File: src/rtl/ecc_secded_pkg.sv
// Shared constants and code-definition helpers for the (72,64) SECDED encoder.
package ecc_secded_pkg;

    localparam int DATA_W = 64;
    localparam int CHK_W  = 8;
    localparam int POS_W  = 7;

    typedef logic [DATA_W-1:0] data_t;
    typedef logic [CHK_W-1:0]  chk_t;

    typedef struct packed {
        logic dbit;
        logic sbit;
    } inj_t;

    // Data bits fill the non-power-of-two codeword positions 3,5,6,7,9,... in ascending order.
    function automatic logic [POS_W-1:0] data_pos(input int i);
        int n;
        logic [POS_W-1:0] p;
        n = 0;
        p = '0;
        for (int pos = 1; pos < 72; pos++) begin
            if ((pos & (pos - 1)) != 0) begin
                if (n == i) p = POS_W'(pos);
                n++;
            end
        end
        return p;
    endfunction

    function automatic chk_t secded_chk(input data_t d);
        chk_t c;
        logic [POS_W-1:0] p;
        c = '0;
        for (int i = 0; i < DATA_W; i++) begin
            p = data_pos(i);
            for (int k = 0; k < POS_W; k++) begin
                if (p[k]) c[k] = c[k] ^ d[i];
            end
        end
        c[CHK_W-1] = (^d) ^ (^c[CHK_W-2:0]);
        return c;
    endfunction

endpackage

File: src/rtl/ecc_pipe_stage.sv
// One valid/ready pipeline register; accepts when empty or when its contents leave this cycle.
module ecc_pipe_stage
    import ecc_secded_pkg::*;
#(
    parameter int W = 8
) (
    input  logic         clk,
    input  logic         rst_n,
    input  logic         en,
    input  logic         in_vld,
    output logic         in_rdy,
    input  logic [W-1:0] in_data,
    output logic         out_vld,
    input  logic         out_rdy,
    output logic [W-1:0] out_data
);

    assign in_rdy = en & rst_n & (~out_vld | out_rdy);

    // Payload only loads with a real beat, so idle X on the input never reaches the register.
    always_ff @(posedge clk or negedge rst_n) begin
        if (!rst_n) begin
            out_vld  <= 1'b0;
            out_data <= '0;
        end else if (in_rdy) begin
            out_vld <= in_vld;
            if (in_vld) out_data <= in_data;
        end
    end

endmodule

File: src/rtl/ecc_secded_enc_64x8.sv
// Pipelined (72,64) SECDED encoder for the RAM write path, with optional error injection
// applied to the data after the check bits are formed.
module ecc_secded_enc_64x8
    import ecc_secded_pkg::*;
#(
    parameter int REG_INPUT = 1,
    parameter int INJ_EN    = 1,
    parameter int CNT_W     = 32
) (
    input  logic              ecc_clk,
    input  logic              ecc_reset_n,
    input  logic              ecc_clken,
    input  logic              in_vld,
    output logic              in_rdy,
    input  logic [DATA_W-1:0] in_data,
    input  logic              inj_sbit,
    input  logic              inj_dbit,
    output logic              out_vld,
    input  logic              out_rdy,
    output logic [DATA_W-1:0] out_data,
    output logic [CHK_W-1:0]  out_chkbits,
    output logic [CNT_W-1:0]  beat_cnt
);

    localparam int A_W = DATA_W + 2;
    localparam int B_W = DATA_W + CHK_W;

    inj_t           inj_in;
    inj_t           inj_p0;
    logic [A_W-1:0] pay_in;
    logic [A_W-1:0] pay_p0;
    logic           vld_p0;
    logic           rdy_p0;
    data_t          data_p0;
    data_t          data_inj;
    chk_t           chk_p0;
    logic [B_W-1:0] pay_b;
    logic [B_W-1:0] pay_p1;
    logic           vld_p1;

    assign inj_in.sbit = (INJ_EN != 0) & inj_sbit;
    assign inj_in.dbit = (INJ_EN != 0) & inj_dbit;
    assign pay_in      = {inj_in, in_data};

    // ---- stage p0: optional input register ----
    generate
        if (REG_INPUT != 0) begin : g_reg_in
            ecc_pipe_stage #(.W(A_W)) u_stage_a (
                .clk      (ecc_clk),
                .rst_n    (ecc_reset_n),
                .en       (ecc_clken),
                .in_vld   (in_vld),
                .in_rdy   (in_rdy),
                .in_data  (pay_in),
                .out_vld  (vld_p0),
                .out_rdy  (rdy_p0),
                .out_data (pay_p0)
            );
        end else begin : g_no_reg_in
            assign vld_p0 = in_vld;
            assign pay_p0 = pay_in;
            assign in_rdy = rdy_p0;
        end
    endgenerate

    // ---- parity tree and injection between p0 and p1 ----
    always_comb begin
        data_p0  = pay_p0[DATA_W-1:0];
        inj_p0   = pay_p0[A_W-1:DATA_W];
        chk_p0   = secded_chk(data_p0);
        data_inj = data_p0;
        if (inj_p0.dbit)      data_inj[1:0] = data_p0[1:0] ^ 2'b11;
        else if (inj_p0.sbit) data_inj[0]   = ~data_p0[0];
        pay_b    = {chk_p0, data_inj};
    end

    // ---- stage p1: output register ----
    ecc_pipe_stage #(.W(B_W)) u_stage_b (
        .clk      (ecc_clk),
        .rst_n    (ecc_reset_n),
        .en       (ecc_clken),
        .in_vld   (vld_p0),
        .in_rdy   (rdy_p0),
        .in_data  (pay_b),
        .out_vld  (vld_p1),
        .out_rdy  (out_rdy),
        .out_data (pay_p1)
    );

    assign out_vld     = vld_p1;
    assign out_data    = pay_p1[DATA_W-1:0];
    assign out_chkbits = pay_p1[B_W-1:DATA_W];

    always_ff @(posedge ecc_clk or negedge ecc_reset_n) begin
        if (!ecc_reset_n)                      beat_cnt <= '0;
        else if (vld_p1 & out_rdy & ecc_clken) beat_cnt <= beat_cnt + CNT_W'(1);
    end

endmodule
File: config.mk
export PLATFORM = asap7
export DESIGN_NAME = ecc_secded_enc_64x8
export DESIGN_NICKNAME = d
export VERILOG_FILES = /design/src/rtl/ecc_secded_pkg.sv /design/src/rtl/ecc_pipe_stage.sv /design/src/rtl/ecc_secded_enc_64x8.sv
export SDC_FILE = /design/constraint.sdc
export NUM_CORES = 1
export LEC_CHECK = 0
export BUFFER_PORTS_ARGS = -buffer_cell BUFx2_ASAP7_75t_R
export CAP_MARGIN = 10
export CORE_ASPECT_RATIO = 2
export CORE_MARGIN = 1
export CORE_UTILIZATION = 57
export CORNER = BC
export DETAILED_ROUTE_END_ITERATION = 16
export PLACE_DENSITY_LB_ADDON = 0.1
export SYNTH_ARGS = -nofsm -noshare
export SYNTH_HDL_FRONTEND = slang
export SYNTH_SLANG_ARGS = --single-unit
File: constraint.sdc
# times in ps, capacitances in fF
create_clock -name ecc_clk -period 390 [get_ports ecc_clk]
set_input_delay 19.5 -clock ecc_clk [delete_from_list [all_inputs] [get_ports ecc_clk]]
set_output_delay 19.5 -clock ecc_clk [all_outputs]
set_load 0.5 [all_outputs]
; ---- Word-level counts from Yosys, hierarchy flattened
; Index checks and enable logic that the tools add are counted.
[op_classes]
reduce_logical = 4
add_sub_neg = 1
bitwise_logic = 210
muxes = 3
[ops]
columns = cell, count
row1 = XOR 1 bit, 199
row2 = XOR reduction 64 bit, 1
row3 = "adder 32 x 1 -> 32 bit, second input constant", 1
row4 = XOR reduction 7 bit, 1
row5 = bitwise AND 1 bit, 5
row6 = AND reduction 2 bit, 2
row7 = 2-to-1 mux 1 bit, 3
row8 = inverter 1 bit, 3
row9 = inverter 2 bit, 1
row10 = bitwise OR 1 bit, 2
[totals]
out_inout_bits = 106
input_bits = 71
elab_cells = 223
ff_bits = 172

; ---- Depth between registers and ports, before layout
[depth]
ltp_word = 36
depth_mapped = 10
depth_no_buf = 10

; ---- By module
; From an unflattened synthesis, not the netlist that was laid out.
[hier_totals]
hier_cells = 887
hier_area_um2 = 134.894
[modules_own_cells]
columns = module, seq_area_each_um2, instances, area_each_um2, cells_each
row1 = ecc_pipe_stage at u_stage_b, 27.673, 1, 46.335, 317
row2 = ecc_secded_enc_64x8, 12.131, 1, 45.300, 278
row3 = ecc_pipe_stage at g_reg_in.u_stage_a, 25.398, 1, 43.259, 292

; ---- Least setup slack after synthesis
; No wires, ideal clock.
[synth_path]
path_kind = reg-to-reg
from = register u_stage_b.out_vld
to = register beat_cnt[28]
setup_ps = 14.7
synth_period_minus_slack_ps = 372.2
setup_slack_ps = 17.8
t_required_ps = 375.3
t_arrival_ps = 357.6
path_stages_with_launch = 11
n_path_buf = 0
path_cell_list = DFFASRHQNx1 OR2x2 OR5x1 OR4x1 OR4x1 OR3x2 OR3x1 OR5x1 OR2x2 OR3x1 XNOR2x2
[synth_between]
elab_chain_cells = 2
[synth_rtl]
columns = element, line
row1 = "start, declared", ecc_pipe_stage.sv:13  ; output logic out_vld,
row2 = "start signal, assigned", ecc_pipe_stage.sv:26  ; out_vld <= in_vld;
row3 = bitwise AND 1 bit (2 in series), ecc_secded_enc_64x8.sv:96  ; else if (vld_p1 & out_rdy & ecc_clken) beat_cnt <= beat_cnt + CNT_W'(1);
row4 = "end signal, assigned", ecc_secded_enc_64x8.sv:96
row5 = "end, declared", ecc_secded_enc_64x8.sv:22  ; output logic [CNT_W-1:0] beat_cnt
; No other way between the ends.
; A chain may end at the register's enable or synchronous reset.

; ---- Worst setup path in the final report
[layout_path]
from = register beat_cnt[0]
to = register beat_cnt[28]
[layout_between]
elab_chain_cells = 1
[layout_rtl]
columns = element, line
row1 = adder 32 x 1 -> 32 bit, ecc_secded_enc_64x8.sv:96
; No other way between the ends.

==> impl_results.md <==
- Data arrival, critical path: 423 ps
- Post-CTS setup buffer count: 0
- Status: finished, final reports clean
- Fillers: 1106
- P_int: 0.00339 W
- Core area: 223 sq um
- Horiz. Die Dim: 12.6 microns
- Clk Latency, worst-skew pair: 64 ps
- Routability cong.: 0.568
- Die height: 23.2 microns
- CTS buffer count: 17
- Maximum fanout along the worst path: 4
- Htree depth: 4
- Crit path launch: beat_cnt[0]$_DFFE_PN0P_
- Share of total power in combinational logic: 65.4%
- Routed Antenna Nets: 0
- Final wirelength: 2650 microns
- Worst-margin pin slew: 213 ps
- Max-slew headroom: 33.5%
- CTS sink cnt: 172
- Area grow syn2layout: 34.1%
- Crit start category: flop
- Gr ovfl total: 0
- Max Slew Vio Count: 0
- Register-to-Register Path Depth: 10
- # DRC: 0
- DRT iter0 DRCs: 130
- Non-filler cells, final: 1523
- Worst Path Required: 440 ps
- IO Count: 177
- RR Endpoint: beat_cnt[28]$_DFFE_PN0P_
- Share of cells above drive strength 1: 49.6%
- Antenna Diode Count: 0
- Die Area: 293 sq um
- PwrDens: 27700 mW/mm^2
- First-pass GRT wire length: 4260 microns
- Fraction of power spent switching nets: 29.0%
- Max Clock Freq: 2680 MHz
- Syn avg cell area: 0.160 sq um
- Placed cells: 1285
- Crit path capture type: flop
- Hold WS: 2.40 ps
- Worst R2R Setup Slack: 17 ps
- Sequential share of power: 23.0%
- HPWL after DPL: 1920 microns
- Final Cycle Share: 95.6%
- Static Leakage: 91.7 nW
- Routed vias/inst: 5.78
- 1st-pass router iterations: 4
- Cell Rows: 78
- Port buffer count: 176
- GRT Util Overall: 11.4%
- Maximum clock path buffer count: 2
- Kind of critical path: flop to flop
- RR Startpoint: beat_cnt[0]$_DFFE_PN0P_
- Worst IR drop on VDD: 65600 uV
- Clk slew on worst S/H paths: 14 ps
- Final nets: 1426
- Seq/Total Area, Yosys: 50.7%
- Clock network fraction of total power: 11.6%
- Hold Buf Count CTS: 206
- Wire length per cell: 1.74 microns
- Post-synthesis instance total: 803
- Initial Util: 57.7%
- Fin crit period: 373 ps
- Setup TNS Final: 0 ps
- RSZ-0062 raised after global routing: false
- Via count: 8804
- Min-delay worst type: input port to asynchronous set/reset pin
- Post-synthesis cell type count: 20
- Vias in the first global route: 8756
- Flop and latch count out of synthesis: 172
- Hold Fails Final Rpt: 0
- CTS tree: built
- Largest net degree at the start of global routing: 87
- Synth warnings: 1
- Setup crit end: beat_cnt[28]$_DFFE_PN0P_
- Final clock skew: 4.62 ps
- Post-CTS Resized: 0
- Maxcap violations: 0
- Clock tree root driver cell: BUFx4
- Syn Std Cell Area: 129 sq um
- # setup viols final: 0
- Sw power: 0.00139 W
[registers in the layout, indices dropped and copies added, names as in the netlist]
signal,count
g_reg_in.u_stage_a.out_data,66
u_stage_b.out_data,72
g_reg_in.u_stage_a.out_vld,1
beat_cnt,32
u_stage_b.out_vld,1
[layout make-up]
| type | instances | area, sq um | share of cell area (%) |
|---|---|---|---|
| tie cells | 172 | 7.52 | 4.36 |
| clock inverters | 9 | 0.758 | 0.440 |
| well taps | 156 | 4.55 | 2.64 |
| clock buffers | 22 | 4.10 | 2.38 |
| repair buffers | 392 | 29.0 | 16.8 |
| multi-input cells | 494 | 56.7 | 32.9 |
| flip-flops and latches | 172 | 65.2 | 37.8 |
| inverters | 106 | 4.64 | 2.69 |
[worst min-delay path by stage]
stage / to / cells after the start / start
after floorplan: beat_cnt[0]$_DFFE_PN0P_ / 0 / ecc_reset_n
after detailed placement: g_reg_in.u_stage_a.out_data[42]$_DFFE_PN0P_ / 2 / in_data[42]
after CTS: g_reg_in.u_stage_a.out_data[26]$_DFFE_PN0P_ / 5 / in_data[26]
after global placement: g_reg_in.u_stage_a.out_data[26]$_DFFE_PN0P_ / 2 / in_data[26]
final: beat_cnt[24]$_DFFE_PN0P_ / 4 / ecc_reset_n
after global routing: g_reg_in.u_stage_a.out_data[6]$_DFFE_PN0P_ / 5 / in_data[6]
[through the flow]
step	total power, W	cell area (sq um)	setup WS (ps)	util [%]
after floorplan	0.00378	136	17.8	-
after global placement	0.00412	152	27.5	68.4
after detailed placement	0.00414	152	23.2	68.4
after CTS	0.00479	172	19.5	77.3
after global routing	0.00491	172	11.5	77.4
final	0.00477	172	17.3	77.4
[routing by layer]
layer	routed length [microns]	up-vias	track usage, %
M1	-	3395	-
M2	830	4865	21.2
M3	1520	451	26.6
M4	208	93	3.83
M5	90	0	3.52
M6	0	0	0
M7	0	-	0
[worst max-delay path: stages (launching register included)]
cell	delay, ps
DFFASRHQNx1	49
OR2x2	24
OR5x1	37
OR4x1	37
OR4x1	36
OR3x2	29
OR3x1	32
OR5x1	45
OR2x2	24
OR3x1	22
XNOR2x2	21
[cells in the mapped netlist]
cell | instances | share of area (%)
OR3x2 | 1 | 0.079
OA21x2 | 73 | 5.8
XNOR2x1 | 1 | 0.14
OR3x1 | 12 | 0.82
OR4x1 | 6 | 0.48
XOR2x2 | 22 | 2.7
OR2x2 | 10 | 0.68
NAND2x1 | 71 | 4.8
BUFx2 | 30 | 1.7
AND3x1 | 2 | 0.14
AO21x1 | 67 | 4.6
OAI21x1 | 7 | 0.63
TIEHIx1 | 1 | 0.034
NOR2x1 | 71 | 4.8
XNOR2x2 | 139 | 17
OR5x1 | 2 | 0.18
AND2x2 | 8 | 0.54
INVx1 | 106 | 3.6
DFFASRHQNx1 | 172 | 51
AOI21x1 | 2 | 0.18
[layout by cell type, fill, tap and decap left out, types with 3 or more instances in the layout]
cell type	n
BUFx2	384
DFFASRHQNx1	172
TIEHIx1	172
XNOR2x2	139
INVx1	106
OA21x2	73
NAND2x1	71
NOR2x1	70
AO21x1	67
XOR2x2	22
BUFx10	16
OR3x1	12
OR2x2	10
AND2x2	8
OAI21x1	7
OR4x1	6
BUFx3	6
INVx3	4
BUFx6f	4
INVx4	3
[power groups by stage]
stage / Combinational (W) / Clock [W] / Sequential (W)
after floorplan: 0.00269 / 0 / 0.00108
after global placement: 0.00301 / 0 / 0.00111
after detailed placement: 0.00303 / 0 / 0.00111
after CTS: 0.00313 / 0.000560 / 0.00110
after global routing: 0.00322 / 0.000578 / 0.00111
final: 0.00312 / 0.000556 / 0.00110
[logic make-up (layout without fill, tap and decap cells)]
kind of cell           count (synthesis)  count (layout)  share of synthesized area [%]
other                                  1             172                         0.0340
AO/OA/AOI/OAI                        149             149                           11.2
AND/OR/NAND/NOR                      183             183                           12.6
buffers and inverters                136             529                           5.31
flip-flops                           172             172                           50.7
XOR/XNOR                             162             162                           20.2
(Power assumes the default switching activity.)
